**src/rtl/mem_access_sequencer.sv**
```systemverilog
// Load/store sequencer: turns one RISC-V B/H/W load or store into in-order
// byte accesses on a byte-wide memory, then returns a single response.
module mem_access_sequencer #(
  parameter int MEM_DEPTH  = 512,
  parameter int ADDR_WIDTH = 32
) (
  input  logic                  clk,
  input  logic                  reset,
  input  logic                  req_valid,
  output logic                  req_ready,
  input  logic                  req_write,
  input  logic [2:0]            req_funct3,
  input  logic [ADDR_WIDTH-1:0] req_address,
  input  logic [31:0]           req_write_data,
  output logic                  resp_valid,
  output logic [31:0]           resp_read_data,
  output logic                  resp_error,
  output logic                  busy,
  output logic                  mem_chip_select_d,
  output logic [ADDR_WIDTH-1:0] mem_address,
  output logic [7:0]            mem_write_data,
  output logic                  mem_write_enable,
  output logic                  mem_read_enable,
  input  logic [7:0]            mem_read_data
);

  // Handshake: a request is taken on a posedge where req_valid && req_ready;
  // req_ready is high only in IDLE, and resp_valid is a one-cycle pulse
  // with resp_read_data/resp_error valid alongside it.
  typedef enum logic [1:0] {IDLE, ACCESS, RESP} state_t;

  localparam logic [ADDR_WIDTH:0] DEPTH_LIMIT = (ADDR_WIDTH+1)'(MEM_DEPTH);

  state_t                state;
  logic [1:0]            idx;
  logic [1:0]            last_idx;
  logic                  lat_write;
  logic [2:0]            lat_funct3;
  logic [ADDR_WIDTH-1:0] lat_address;
  logic [31:0]           lat_wdata;
  logic [31:0]           assembly;

  logic [1:0]            req_last;
  logic [ADDR_WIDTH:0]   req_end;
  logic                  req_err;
  logic [31:0]           load_word;
  logic [31:0]           load_ext;
  logic [1:0]            idx_next;

  assign req_ready = (state == IDLE);
  assign idx_next  = idx + 2'd1;

  function automatic logic [7:0] store_byte(input logic [31:0] d, input logic [1:0] i);
    case (i)
      2'd0:    store_byte = d[7:0];
      2'd1:    store_byte = d[15:8];
      2'd2:    store_byte = d[23:16];
      default: store_byte = d[31:24];
    endcase
  endfunction

  // Request decode; the end address is one bit wider so it cannot wrap.
  always_comb begin
    req_last = 2'd0;
    case (req_funct3[1:0])
      2'b00:   req_last = 2'd0;
      2'b01:   req_last = 2'd1;
      default: req_last = 2'd3;
    endcase
    req_end = {1'b0, req_address} + {{(ADDR_WIDTH-1){1'b0}}, req_last};
    req_err = 1'b0;
    case (req_funct3)
      3'b000:  req_err = 1'b0;
      3'b001:  req_err = req_address[0];
      3'b010:  req_err = (req_address[1:0] != 2'b00);
      3'b100:  req_err = req_write;
      3'b101:  req_err = req_write | req_address[0];
      default: req_err = 1'b1;
    endcase
    if (req_end >= DEPTH_LIMIT) req_err = 1'b1;
  end

  // The byte arriving this cycle is merged in so the final byte of a load
  // reaches the response without an extra cycle.
  always_comb begin
    load_word = assembly;
    case (idx)
      2'd0:    load_word[7:0]   = mem_read_data;
      2'd1:    load_word[15:8]  = mem_read_data;
      2'd2:    load_word[23:16] = mem_read_data;
      default: load_word[31:24] = mem_read_data;
    endcase
    case (lat_funct3)
      3'b000:  load_ext = {{24{load_word[7]}}, load_word[7:0]};
      3'b001:  load_ext = {{16{load_word[15]}}, load_word[15:0]};
      3'b100:  load_ext = {24'd0, load_word[7:0]};
      3'b101:  load_ext = {16'd0, load_word[15:0]};
      default: load_ext = load_word;
    endcase
  end

  always_ff @(posedge clk) begin
    if (reset) begin
      state             <= IDLE;
      idx               <= 2'd0;
      last_idx          <= 2'd0;
      lat_write         <= 1'b0;
      lat_funct3        <= 3'd0;
      lat_address       <= '0;
      lat_wdata         <= 32'd0;
      assembly          <= 32'd0;
      resp_valid        <= 1'b0;
      resp_read_data    <= 32'd0;
      resp_error        <= 1'b0;
      busy              <= 1'b0;
      mem_chip_select_d <= 1'b0;
      mem_address       <= '0;
      mem_write_data    <= 8'd0;
      mem_write_enable  <= 1'b0;
      mem_read_enable   <= 1'b0;
    end else begin
      case (state)
        IDLE: begin
          resp_valid     <= 1'b0;
          resp_error     <= 1'b0;
          resp_read_data <= 32'd0;
          if (req_valid) begin
            lat_write   <= req_write;
            lat_funct3  <= req_funct3;
            lat_address <= req_address;
            lat_wdata   <= req_write_data;
            last_idx    <= req_last;
            idx         <= 2'd0;
            assembly    <= 32'd0;
            busy        <= 1'b1;
            if (req_err) begin
              state      <= RESP;
              resp_valid <= 1'b1;
              resp_error <= 1'b1;
            end else begin
              state             <= ACCESS;
              mem_chip_select_d <= 1'b1;
              mem_address       <= req_address;
              mem_write_enable  <= req_write;
              mem_read_enable   <= ~req_write;
              mem_write_data    <= req_write ? req_write_data[7:0] : 8'd0;
            end
          end
        end
        ACCESS: begin
          if (!lat_write) assembly <= load_word;
          if (idx == last_idx) begin
            state             <= RESP;
            mem_chip_select_d <= 1'b0;
            mem_address       <= '0;
            mem_write_data    <= 8'd0;
            mem_write_enable  <= 1'b0;
            mem_read_enable   <= 1'b0;
            resp_valid        <= 1'b1;
            resp_read_data    <= lat_write ? 32'd0 : load_ext;
          end else begin
            idx            <= idx_next;
            mem_address    <= lat_address + {{(ADDR_WIDTH-2){1'b0}}, idx_next};
            mem_write_data <= lat_write ? store_byte(lat_wdata, idx_next) : 8'd0;
          end
        end
        RESP: begin
          state          <= IDLE;
          busy           <= 1'b0;
          resp_valid     <= 1'b0;
          resp_error     <= 1'b0;
          resp_read_data <= 32'd0;
        end
        default: state <= IDLE;
      endcase
    end
  end

endmodule

```
**config.mk**
```make
export PLATFORM = asap7
export DESIGN_NAME = mem_access_sequencer
export DESIGN_NICKNAME = d
export VERILOG_FILES = /design/src/rtl/mem_access_sequencer.sv
export SDC_FILE = /design/constraint.sdc
export NUM_CORES = 1
export LEC_CHECK = 0
export BUFFER_PORTS_ARGS = -buffer_cell BUFx2_ASAP7_75t_R
export CAP_MARGIN = 10
export CORE_MARGIN = 1.2
export CORE_UTILIZATION = 60
export CORNER = BC
export CTS_BUF_LIST = BUFx8_ASAP7_75t_R
export CTS_CLUSTER_SIZE = 28
export DETAILED_ROUTE_END_ITERATION = 7
export HOLD_SLACK_MARGIN = 5.0
export PLACE_DENSITY = 0.86
export SLEW_MARGIN = 10
export SYNTH_ARGS = -nofsm -noshare
export SYNTH_HDL_FRONTEND = slang
export SYNTH_SLANG_ARGS = --single-unit
```
**constraint.sdc**
```tcl
# times in ps, capacitances in fF
create_clock -name clk -period 1110 [get_ports clk]
set_input_delay 111 -clock clk [delete_from_list [all_inputs] [get_ports clk]]
set_output_delay 111 -clock clk [all_outputs]
set_load 2 [all_outputs]
```
Word level (Yosys, flattened, before mapping)
Index checks and enable logic that the tools add are counted.

Register bits: 184. Bits in latches: 0. Bits in writable memories: 0. Bits in read-only memories: 0. Input port bits: 79. Output and inout port bits: 79. Logic and storage cells: 114. Memories: 0.

Add/sub/neg operators: 3. Multipliers: 0. Divide/modulo/power cells: 0. Order comparisons: 1. Equality and inequality tests: 20. Shifts and indexed selects: 0. Muxes and demuxes: 49. Bitwise gates (word level): 2. Reduce and logical (&&, ||, !) cells: 22.

Operators by type and width (number): 32-bit 2-to-1 mux (7); 32-bit one-hot mux with 2 select lines (3); 32-bit one-hot mux with 4 select lines (1); 8-bit 2-to-1 mux (9); 32-bit by 2-bit adder with 33-bit output (1); 33-bit by 10-bit greater-or-equal comparator with 1-bit output (second input constant) (1); 32-bit by 2-bit adder with 32-bit output (1); 8-bit one-hot mux with 3 select lines (1); 8-bit one-hot mux with 2 select lines (1); 3-bit == test (second input constant) (4); 1-bit 2-to-1 mux (12); 2-bit one-hot mux with 2 select lines (3); 2-bit 2-to-1 mux (5); 2-bit != test (second input constant) (5); 1-bit one-hot mux with 2 select lines (5); 2-bit AND reduction (5); 3-bit AND reduction (3); 2-bit by 1-bit == test with 1-bit output (second input constant) (4); 2-bit logical NOT (4); 2-bit nonzero test (4); 2-bit == test (second input constant) (3); 3-bit by 1-bit == test with 1-bit output (second input constant) (2); 3-bit logical NOT (2); 1-bit one-hot mux with 5 select lines (1); other kinds (10) (10).

Depth between registers and ports, before layout
Gate-level depths: netlist of the first run.

Word-level depth: 8. Mapped depth: 15.

Least setup slack after synthesis of the first run
OpenSTA, ideal clock, no wires.

Kind: register to register. Start: register idx[1]. End: register mem_address[31]. Library setup time: 15.4 ps. Arrival time: 393.5 ps. Required time: 1094.6 ps. Path slack: 701.1 ps. Cell stages (with the launch flop): 16. Buffers on the path: 3. Period minus slack after synthesis: 408.9 ps. Cell sequence: DFFHQNx1 > BUFx2 > INVx1 > AND2x2 > INVx1 > AND2x2 > FAx1 > INVx1 > OR5x1 > BUFx3 > OR5x1 > BUFx3 > OR4x2 > OR5x1 > XOR2x2 > AO32x1.

Cells in the longest elaborated chain, start to end: 4. Elaborated cells between the ends (all ways): 5. Classes of those cells: add/sub (2); eq/ne (1); mux (2).

Ends and longest elaborated chain: from (decl) (RTL line 35) `logic [1:0] idx;`; from (signal assigned) (RTL line 162) `idx <= idx_next;`; 2-bit by 1-bit adder with 2-bit output (RTL line 51) `assign idx_next = idx + 2'd1;`; 32-bit by 2-bit adder with 32-bit output (RTL line 163) `mem_address <= lat_address + {{(ADDR_WIDTH-2){1'b0}}, idx_next};`; 32-bit 2-to-1 mux * (RTL line 152) `if (idx == last_idx) begin`; 32-bit one-hot mux with 2 select lines * (RTL line 122) `case (state)`; to (signal assigned) (RTL line 143) `mem_address <= req_address;`; to (signal assigned) (RTL line 163); to (decl) (RTL line 20) `output logic [ADDR_WIDTH-1:0] mem_address,`.

Every way passes the cells marked *; elsewhere a longest branch is shown, timed or not. A chain may end at the register's enable or synchronous reset.

Worst setup path after layout of the first run
Start: register idx[0]. End: register mem_address[31].

The elaborated chain is that of the path after synthesis.

==> metrics.md, run 1 <==
| Metric | Value |
|---|---|
| Initial Util | 61.3% |
| DP Wirelength | 2240 µm |
| Diode count | 0 |
| Final min period | 554 ps |
| Average cell area after synthesis | 0.128 µm² |
| First-pass GRT wire length | 4870 µm |
| Worst-skew pair later-pin latency | 51 ps |
| IO Count | 158 |
| Max_cap viols | 0 |
| Cell taking the most area after synthesis | DFFHQNx1 |
| GRT Util Overall | 11.4% |
| Least-Margin Pin Slew | 265 ps |
| Top cell type's share of synthesized area | 36.2% |
| Startpoint Class | register |
| Max Clk Rate | 1.81 GHz |
| Top cells by area, synth | DFFHQNx1 36%, OA211x2 8.7%, NAND2x1 6.4% |
| Worst Path Max Fanout | 28 |
| Clock tree sinks | 183 |
| Die outline height | 18.1 µm |
| Hold depth | 2 |
| Clock transition at path regs | 15 ps |
| Fraction of the mapped netlist area in compound gates | 30.1% |
| Drt total wl | 3090 µm |
| Pleak | 103 nW |
| Crit path arrival time | 594 ps |
| Yosys warns | 1 |
| Reg-to-reg slack, setup | 556 ps |
| Worst reg2reg path startpoint | idx[0]$_SDFFE_PP0P_ |
| Largest family of logic cells by synthesized area | compound AO/OA/AOI/OAI gates |
| Share of cells above drive strength 1 | 40.4% |
| CORE AREA | 240 µm² |
| GRT overflow | 0 |
| Non-filler cells, final | 1,370 |
| Antenna viol nets, final | 0 |
| Post-CTS setup buffer count | 0 |
| Final hold slack | 46.6 ps |
| Clock skew | 5.07 ps |
| Hold_buf cts | 0 |
| Vias in the first global route | 9,784 |
| Dpl ws | 563 ps |
| Drt first pass iters | 4 |
| Initial DRC Count | 382 |
| Vias per cell | 7.91 |
| Gpl congestion | 0.562 |
| Final Hold Fails | 0 |
| Vias | 10,800 |
| Max clock buf depth | 2 |
| Final period utilization | 49.9% |
| P&R area growth vs syn | 9.36% |
| Critical Path RT | 1150 ps |
| Max-slew headroom | 17.2% |
| Synth top cells by count | 183 x DFFHQNx1, 146 x INVx1, 110 x OA211x2 |
| Critical path class | reg2reg |
| Post-synth net total | 1,233 |
| Max VDD drop | 1.18 mV |
| Cell Area, Synth | 147 µm² |
| CTS Buf Count | 17 |
| Count leader, synth | DFFHQNx1 |
| Fin. max-slew vios | 0 |
| Unrepaired setup endpoints after global routing | no |
| Status | completed |
| Hold path start | resp_error$_SDFFE_PP0P_ |
| Setup TNS Final | 0 ps |
| Final nets | 1,325 |
| Reg2Reg Depth | 11 |
| Full die area | 326 µm² |
| Final setup vio count | 0 |
| Synth cell types | 41 |
| Xor-xnor portion of the synthesized cell area | 2.62% |
| IO Port Bufs | 157 |
| Final setup margin | 556 ps |
| Top FF cell, synth | DFFHQNx1 |
| # H-tree levels | 4 |
| HP Class | reg2reg |
| Placed cell count | 1,340 |
| DR WL/cell | 2.26 µm |
| Simple-gate share of the synthesized area | 22.0% |
| Worst R2R End | mem_address[31]$_SDFFE_PP0P_ |
| # DRC | 0 |
| Sequential element share of the synthesized area | 36.2% |
| Largest net degree at the start of global routing | 88 |
| Cells after synthesis | 1,153 |
| Hold endpoint | resp_error$_SDFFE_PP0P_ |
| # rows | 57 |
| # resized after CTS | 0 |
| Final Util | 67.1% |
| Clk root buf | BUFx8 |
| CTS tree | done |
| Adder-cell share of the synthesized area | 0.139% |
| Asr flop ratio synth | 0% |
| Worst Setup SP | idx[0]$_SDFFE_PP0P_ |
| Power Density | 3190 mW/mm² |
| Endpoint type of the worst setup path | register |
| #FFs+latches synth | 183 |
| Die width | 18.1 µm |
-- kinds of logic (layout without fill, tap and decap cells) --
| logic type | count (synthesis) | after routing |
|---|---|---|
| compound gates | 361 | 361 |
| xor+xnor | 24 | 24 |
| flops | 183 | 183 |
| simple gates | 350 | 350 |
| buf+inv | 234 | 337 |
| fa+ha+maj | 1 | 1 |
-- power by group --
group          leakage (nW)  switching, mW  internal [mW]  total [mW]
registers              29.9        0.00963          0.258       0.268
logic                  69.3         0.0331         0.0315      0.0646
clock network          3.75          0.102         0.0792       0.182
total                   103          0.145          0.369       0.514
-- worst max-delay path by stage --
stage / endpoint / slack, ps / cells past startpoint
2_1_floorplan: mem_address[31]$_SDFFE_PP0P_ / 701 / 15
3_3_place_gp: mem_address[31]$_SDFFE_PP0P_ / 569 / 11
3_5_place_dp: mem_address[31]$_SDFFE_PP0P_ / 563 / 11
4_1_cts: mem_address[31]$_SDFFE_PP0P_ / 564 / 11
5_1_grt: mem_address[31]$_SDFFE_PP0P_ / 538 / 11
6_report: mem_address[31]$_SDFFE_PP0P_ / 556 / 11
-- placed cells by master, fill, tap and decap left out, types with 28 or more instances in the layout --
cell / n
AO32x1: 30
AO21x1: 85
INVx1: 145
AND2x2: 53
OR2x2: 52
NAND2x1: 106
NOR2x1: 43
OA211x2: 110
BUFx2: 157
DFFHQNx1: 183
AOI21x1: 34
AO211x2: 29
OA21x2: 28
-- flip-flops by register name, indices dropped and copies added (netlist names), 2 cells and up --
| register | cells |
|---|---|
| resp_read_data | 32 |
| idx | 2 |
| lat_wdata | 32 |
| state | 2 |
| lat_address | 32 |
| mem_address | 32 |
| assembly | 32 |
| last_idx | 2 |
| lat_funct3 | 2 |
| mem_write_data | 8 |
-- layout make-up --
class	instances	area, µm²
Fill cell	1206	79.1
Clock inverter	13	2.23
Inverter	146	6.40
Clock buffer	17	2.97
Tap cell	114	3.32
Multi-Input combinational cell	736	80.9
Sequential cell	183	53.4
Timing Repair Buffer	161	11.9
-- worst max-delay path, cell delays in order (launching register included) --
cell and delay [ps]:
DFFHQNx1 89, INVx1 99, NAND2x1 42, AND2x2 33
FAx1 23, INVx1 22, OR5x1 52, OR5x1 54
OR4x2 44, OR5x1 36, XOR2x2 25, AO32x1 17
-- per-layer routing --
metal  up-vias  part of all wire (%)  GRT usage [%]  routed length (µm)
M6           0                     0              0                   0
M2        5755                    35           25.9                1090
M3         776                    50           23.2                1540
M4         125                    11           3.18                 345
M7           -                     0              0                   0
M5           2                   3.7           3.01                 113
M1        4178                     -              -                   -
-- stage by stage --
stage          instance area, µm²  total power [mW]
6_report                      161             0.514
5_1_grt                       161             0.524
4_1_cts                       161             0.514
3_5_place_dp                  156             0.340
3_3_place_gp                  156             0.339
2_1_floorplan                 147             0.325
Note: power is estimated with default switching activity, not from simulation.
==> run 2, diff against run 1 <==
Settings changed: CORE_UTILIZATION 60 to 54, PLACE_DENSITY 0.86 to 0.82.
Clock period 1110 ps to 500 ps, I/O delays scaled along.
==> run 2 against run 1 <==
Against the previous run:
- sequential power up 120%
- worst setup slack worse by 490 ps
- die area up 9.6%
- critical path depth unchanged
- design area up 0.93%
- utilization down 6.1 points
- routed wire length up 0.74%
- worst hold slack worse by 29 ps
- final cell count up 1.0%
- flip-flop and latch count unchanged
==> metrics.md, run 2 (same netlist as run 1, synthesis figures left out) <==
| Metric | Value |
|---|---|
| Worst Path Max Fanout | 14 (-50%) |
| Endpoint type of the worst setup path | register |
| Area after DPL | 157 µm² (+0.54%) |
| # resized after CTS | 0 (unchanged) |
| Max Clk Rate | 2.32 GHz (+28%) |
| Vias per cell | 7.76 (-1.9%) |
| Clock tree sinks | 183 (unchanged) |
| M4 wire len | 319 µm (-7.5%) |
| DR WL/cell | 2.25 µm (-0.28%) |
| Full die area | 358 µm² (+9.6%) |
| Final nets | 1,332 (+0.53%) |
| Largest net degree at the start of global routing | 118 (+34%) |
| Crit path arrival time | 472 ps (-122 ps) |
| Final setup vio count | 0 (unchanged) |
| M3 wire len | 1530 µm (-0.65%) |
| Most frequent cells in the layout | 183 x DFFHQNx1, 157 x BUFx2, 145 x INVx1 |
| # rows | 60 (+5.3%) |
| Clock skew | 5.28 ps (+0.211 ps) |
| Final min period | 431 ps (-122 ps) |
| Fin. max-slew vios | 0 (unchanged) |
| Crit-path slowest cell | DFFHQNx1 |
| DP Wirelength | 2220 µm (-0.68%) |
| Vias in the first global route | 9,904 (+1.2%) |
| Vias | 10,700 (-0.89%) |
| Worst-skew pair later-pin latency | 52 ps (about the same) |
| Status | completed |
| Setup TNS Final | 0 ps (unchanged) |
| Drt first pass iters | 4 (unchanged) |
| Hold_buf cts | 0 (unchanged) |
| Final Util | 60.9% (-6.1 points) |
| Clk root buf | BUFx8 |
| Pleak | 104 nW (+0.90%) |
| Post-CTS setup buffer count | 0 (unchanged) |
| Diode count | 0 (unchanged) |
| Fin area | 163 µm² (+0.93%) |
| Critical Path RT | 541 ps (-610 ps) |
| Initial Util | 55.2% (-6.1 points) |
| Power Density | 7110 mW/mm² (+120%) |
| Critical path class | reg2reg |
| Final Hold Fails | 0 (unchanged) |
| Gpl congestion | 0.582 (+3.6%) |
| HP Class | in2reg |
| CORE AREA | 267 µm² (+11%) |
| Least-Margin Pin Slew | 206 ps (-58.6 ps) |
| CTS Buf Count | 17 (unchanged) |
| Final period utilization | 86.3% (+36 points) |
| Clock transition at path regs | 18 ps (+4 ps) |
| Commonest non-fill, non-tap cell in the layout | DFFHQNx1 |
| CTS tree | done |
| # H-tree levels | 4 (unchanged) |
| Antenna viol nets, final | 0 (unchanged) |
| Max VDD drop | 3.11 mV (+160%) |
| Initial DRC Count | 300 (-21%) |
| Drt total wl | 3120 µm (+0.74%) |
| GRT overflow | 0 (unchanged) |
| Die width | 18.9 µm (+4.7%) |
| Max_cap viols | 0 (unchanged) |
| Crit path max-delay family | simple AND/OR/NAND/NOR gates |
| Share of cells above drive strength 1 | 40.8% (+0.38 points) |
| Crit-path cells | INVx1, NAND2x1, AND2x2, FAx1, INVx1, OR5x1, OR5x1, OR4x2, OR5x1, XOR2x2, AO32x1 |
| # DRC | 0 (unchanged) |
| Buf+Inv Stages, Crit Path | 2 (unchanged) |
| Most common cell on crit path | OR5x1 |
| Startpoint Class | register |
| Unrepaired setup endpoints after global routing | no |
| Die outline height | 18.9 µm (+4.7%) |
| Final hold slack | 17.4 ps (-29.3 ps) |
| Max-slew headroom | 35.5% (+18 points) |
| IO Port Bufs | 157 (unchanged) |
| Max clock buf depth | 2 (unchanged) |
| WL M2 | 1170 µm (+7.4%) |
| CP max stage delay | 65 ps (-33 ps) |
| First-pass GRT wire length | 4940 µm (+1.3%) |
| P&R area growth vs syn | 10.4% |
| GRT Util Overall | 10.4% (-1.0 points) |
| IO Count | 158 (unchanged) |
[run 2: cell count changes in the layout (fill, tap and decap cells not counted), sizes merged]
| cell | before | now |
|---|---|---|
| BUF | 178 | 185 |
| INV | 155 | 154 |
| CKINVDC | 4 | 6 |
[run 2: final cells by class]
class                      instances  area, µm²
clock inverter                    14       2.89
multi-input combinational        736       80.9
inverter                         146       6.40
timing repair buffer             168       12.6
tap                              120       3.50
sequential                       183       53.4
clock buffer                      17       2.97
fill                            1340        104
[run 2: worst paths after layout]
path	startpoint	end	slack (ps)	cells after the start
min reg2reg	resp_valid$_SDFFE_PP0P_	resp_valid$_SDFFE_PP0P_	47	3
min	req_write_data[31]	lat_wdata[31]$_SDFFE_PP0P_	17	2
max	idx[0]$_SDFFE_PP0P_	mem_address[31]$_SDFFE_PP0P_	69	11
max reg2reg	idx[0]$_SDFFE_PP0P_	mem_address[31]$_SDFFE_PP0P_	69	11
[run 2: metal layers]
layer / GRT usage, % / share of wire (%) / vias to the layer above
M7: 0 / 0 / -
M6: 0 / 0 / 0
M5: 2.46 / 3.0 / 0
M4: 2.88 / 10 / 123
M3: 21.0 / 49 / 725
M2: 24.1 / 38 / 5699
M1: - / - / 4193
[run 2: metrics by stage]
| step | std cells | worst slack (ps) | total power [mW] |
|---|---|---|---|
| floorplan | 1153 | 91.1 | 0.722 |
| global placement | 1352 | 75.8 | 0.753 |
| detailed placement | 1353 | 70.3 | 0.754 |
| CTS | 1384 | 71.0 | 1.16 |
| global route | 1384 | 56.4 | 1.18 |
| finish | 1384 | 68.6 | 1.16 |
[run 2: power by group]
group          internal, mW  total, mW  switching (mW)
clock network         0.181      0.418           0.238
logic                0.0701      0.143          0.0729
registers             0.573      0.594          0.0215
==> run 3, diff against run 2 <==
Settings changed: CORE_UTILIZATION 54 to 60, PLACE_DENSITY 0.82 to 0.86.
Clock period 500 ps to 470 ps, I/O delays scaled along.
==> run 3 against run 2 <==
Against the previous run:
- global-route usage increased by 0.98 points
- non-clock buffer count increased by 2
- design area about the same
- clock skew about the same
- maximum frequency increased by 3.7%
- clock-buffer cell count unchanged
- register-to-register slack got worse by 15 ps
- total power increased by 6.3%
- flip-flop and latch count unchanged
- worst hold slack got worse by 4.2 ps
- routed wire length decreased by 0.58%
- critical endpoint unchanged
==> metrics.md, run 3 (same netlist as run 1, synthesis figures left out) <==
| Metric | Value |
|---|---|
| Largest net degree at the start of global routing | 79 (-33%) |
| # resized after CTS | 0 (unchanged) |
| Crit-path slowest cell | OR5x1 |
| M2 track demand over resource | 25.8% (+1.6 points) |
| Filler cells | 1,266 (-5.5%) |
| Max_cap viols | 0 (unchanged) |
| HP Class | in2reg |
| Max clock buf depth | 2 (unchanged) |
| GRT Util Overall | 11.3% (+0.98 points) |
| Status | completed |
| First-pass GRT wire length | 4870 µm (-1.4%) |
| Initial DRC Count | 329 (+9.7%) |
| Switch Pwr | 354 µW (+6.6%) |
| Switching Share | 28.8% (+0.089 points) |
| Power Density | 7550 mW/mm² (+6.2%) |
| Final nets | 1,334 (+0.15%) |
| Hold_buf cts | 0 (unchanged) |
| Startpoint Class | register |
| IO Port Bufs | 157 (unchanged) |
| Final min period | 416 ps (-15.2 ps) |
| Pint | 874 µW (+6.2%) |
| Fin area | 163 µm² (about the same) |
| Drt first pass iters | 4 (unchanged) |
| Pleak | 104 nW (+0.21%) |
| Area after DPL | 157 µm² (unchanged) |
| Final Hold Fails | 0 (unchanged) |
| Crit path arrival time | 457 ps (-15 ps) |
| Total Power | 1.23 mW (+6.3%) |
| # H-tree levels | 4 (unchanged) |
| Least-Margin Pin Slew | 198 ps (-8.57 ps) |
| Most frequent cells in the layout | 183 x DFFHQNx1, 157 x BUFx2, 146 x INVx1 |
| Full die area | 326 µm² (-8.8%) |
| P&R area growth vs syn | 10.5% (about the same) |
| Final period utilization | 88.6% (+2.3 points) |
| Critical path class | reg2reg |
| Crit-path cells | BUFx3, AND2x2, INVx1, AND2x2, FAx1, INVx1, OR5x1, OR5x1, OR4x2, OR5x1, XOR2x2, AO32x1 |
| Vias per cell | 7.90 (+1.8%) |
| Antenna viol nets, final | 0 (unchanged) |
| Clock skew | 5.25 ps (-0.0303 ps) |
| Worst-skew pair later-pin latency | 52 ps (about the same) |
| Commonest non-fill, non-tap cell in the layout | DFFHQNx1 |
| DP Wirelength | 2230 µm (+0.32%) |
| IO Count | 158 (unchanged) |
| Max VDD drop | 2.77 mV (-11%) |
| Initial Util | 61.3% (+6.1 points) |
| Routing usage on M4 | 3.46% (+0.58 points) |
| Worst Path Max Fanout | 12 (-2) |
| Final setup vio count | 0 (unchanged) |
| Final hold slack | 13.2 ps (-4.19 ps) |
| Die outline height | 18.1 µm (-4.5%) |
| CTS Buf Count | 17 (unchanged) |
| Max Clk Rate | 2.40 GHz (+3.7%) |
| Max-slew headroom | 38.2% (+2.7 points) |
| Fin. max-slew vios | 0 (unchanged) |
| # rows | 57 (-5.0%) |
| Clk root buf | BUFx8 |
| M3 Use GR | 23.3% (+2.3 points) |
| Die width | 18.1 µm (-4.5%) |
| Non-filler cells, final | 1,381 (-0.22%) |
| CTS tree | done |
| Placed cell count | 1,349 (-0.30%) |
| Clock tree sinks | 183 (unchanged) |
| DR WL/cell | 2.24 µm (-0.36%) |
| Share of cells above drive strength 1 | 40.9% (+0.061 points) |
| Post-CTS setup buffer count | 0 (unchanged) |
| Vias | 10,900 (+1.5%) |
| Gpl congestion | 0.592 (+1.7%) |
| Busiest grt layer | M2 |
| CP max stage delay | 54 ps (-11 ps) |
| Most common cell on crit path | OR5x1 |
| Critical Path RT | 511 ps (-30 ps) |
| Clock power frac | 36.2% (about the same) |
| CORE AREA | 240 µm² (-10%) |
| Endpoint type of the worst setup path | register |
| Reg power frac | 51.5% (about the same) |
| Drt total wl | 3100 µm (-0.58%) |
| Diode count | 0 (unchanged) |
| Unrepaired setup endpoints after global routing | no |
| Setup TNS Final | 0 ps (unchanged) |
| Vias in the first global route | 9,807 (-0.98%) |
| # DRC | 0 (unchanged) |
| Logic pwr share | 12.4% (about the same) |
| GRT overflow | 0 (unchanged) |
| Clock transition at path regs | 19 ps (about the same) |
[run 3: power groups by stage]
stage               Sequential [mW]  Combinational [mW]  Clock (mW)
detailed placement            0.652               0.150           0
CTS                           0.633               0.151       0.445
global placement              0.652               0.149           0
global route                  0.633               0.158       0.462
finish                        0.632               0.152       0.444
floorplan                     0.647               0.121           0
[run 3: metal layers]
metal / routed length, µm / up-vias / share of wire (%)
M5: 95 / 5 / 3.1
M2: 1120 / 5793 / 36
M4: 330 / 124 / 11
M3: 1550 / 786 / 50
M6: 1 / 0 / 0.032
M1: - / 4198 / -
M7: 0 / - / 0
[run 3: worst paths after layout]
| kind | start | to | slack, ps | cells after the start |
|---|---|---|---|---|
| max | idx[0]$_SDFFE_PP0P_ | mem_address[31]$_SDFFE_PP0P_ | 54 | 12 |
| min | req_write_data[26] | lat_wdata[26]$_SDFFE_PP0P_ | 13 | 2 |
| max reg2reg | idx[0]$_SDFFE_PP0P_ | mem_address[31]$_SDFFE_PP0P_ | 54 | 12 |
| min reg2reg | mem_address[27]$_SDFFE_PP0P_ | mem_address[27]$_SDFFE_PP0P_ | 47 | 2 |
[run 3: cell type report]
type | instances | area, µm² | share of cell area [%]
multi-input cells | 736 | 80.9 | 49.7
flip-flops and latches | 183 | 53.4 | 32.8
repair buffers | 170 | 12.8 | 7.84
inverters | 146 | 6.40 | 3.93
well taps | 114 | 3.32 | 2.04
clock inverters | 15 | 3.05 | 1.87
clock buffers | 17 | 2.97 | 1.83
[run 3: per-stage QoR]
stage | util (%) | setup slack (ps)
2_1_floorplan | - | 61.1
3_3_place_gp | 65.2 | 61.2
3_5_place_dp | 65.3 | 55.6
4_1_cts | 67.8 | 57.4
5_1_grt | 67.8 | 42.4
6_report | 67.8 | 53.8
[run 3: critical path, delay by kind of cell, from the launching register on]
family	cells	cell delay, ps
buffers and inverters	3	57
flip-flops	1	49
adder cells (fa/ha/maj)	1	24
AO/OA/AOI/OAI	1	17
AND/OR/NAND/NOR	6	229
XOR/XNOR	1	25
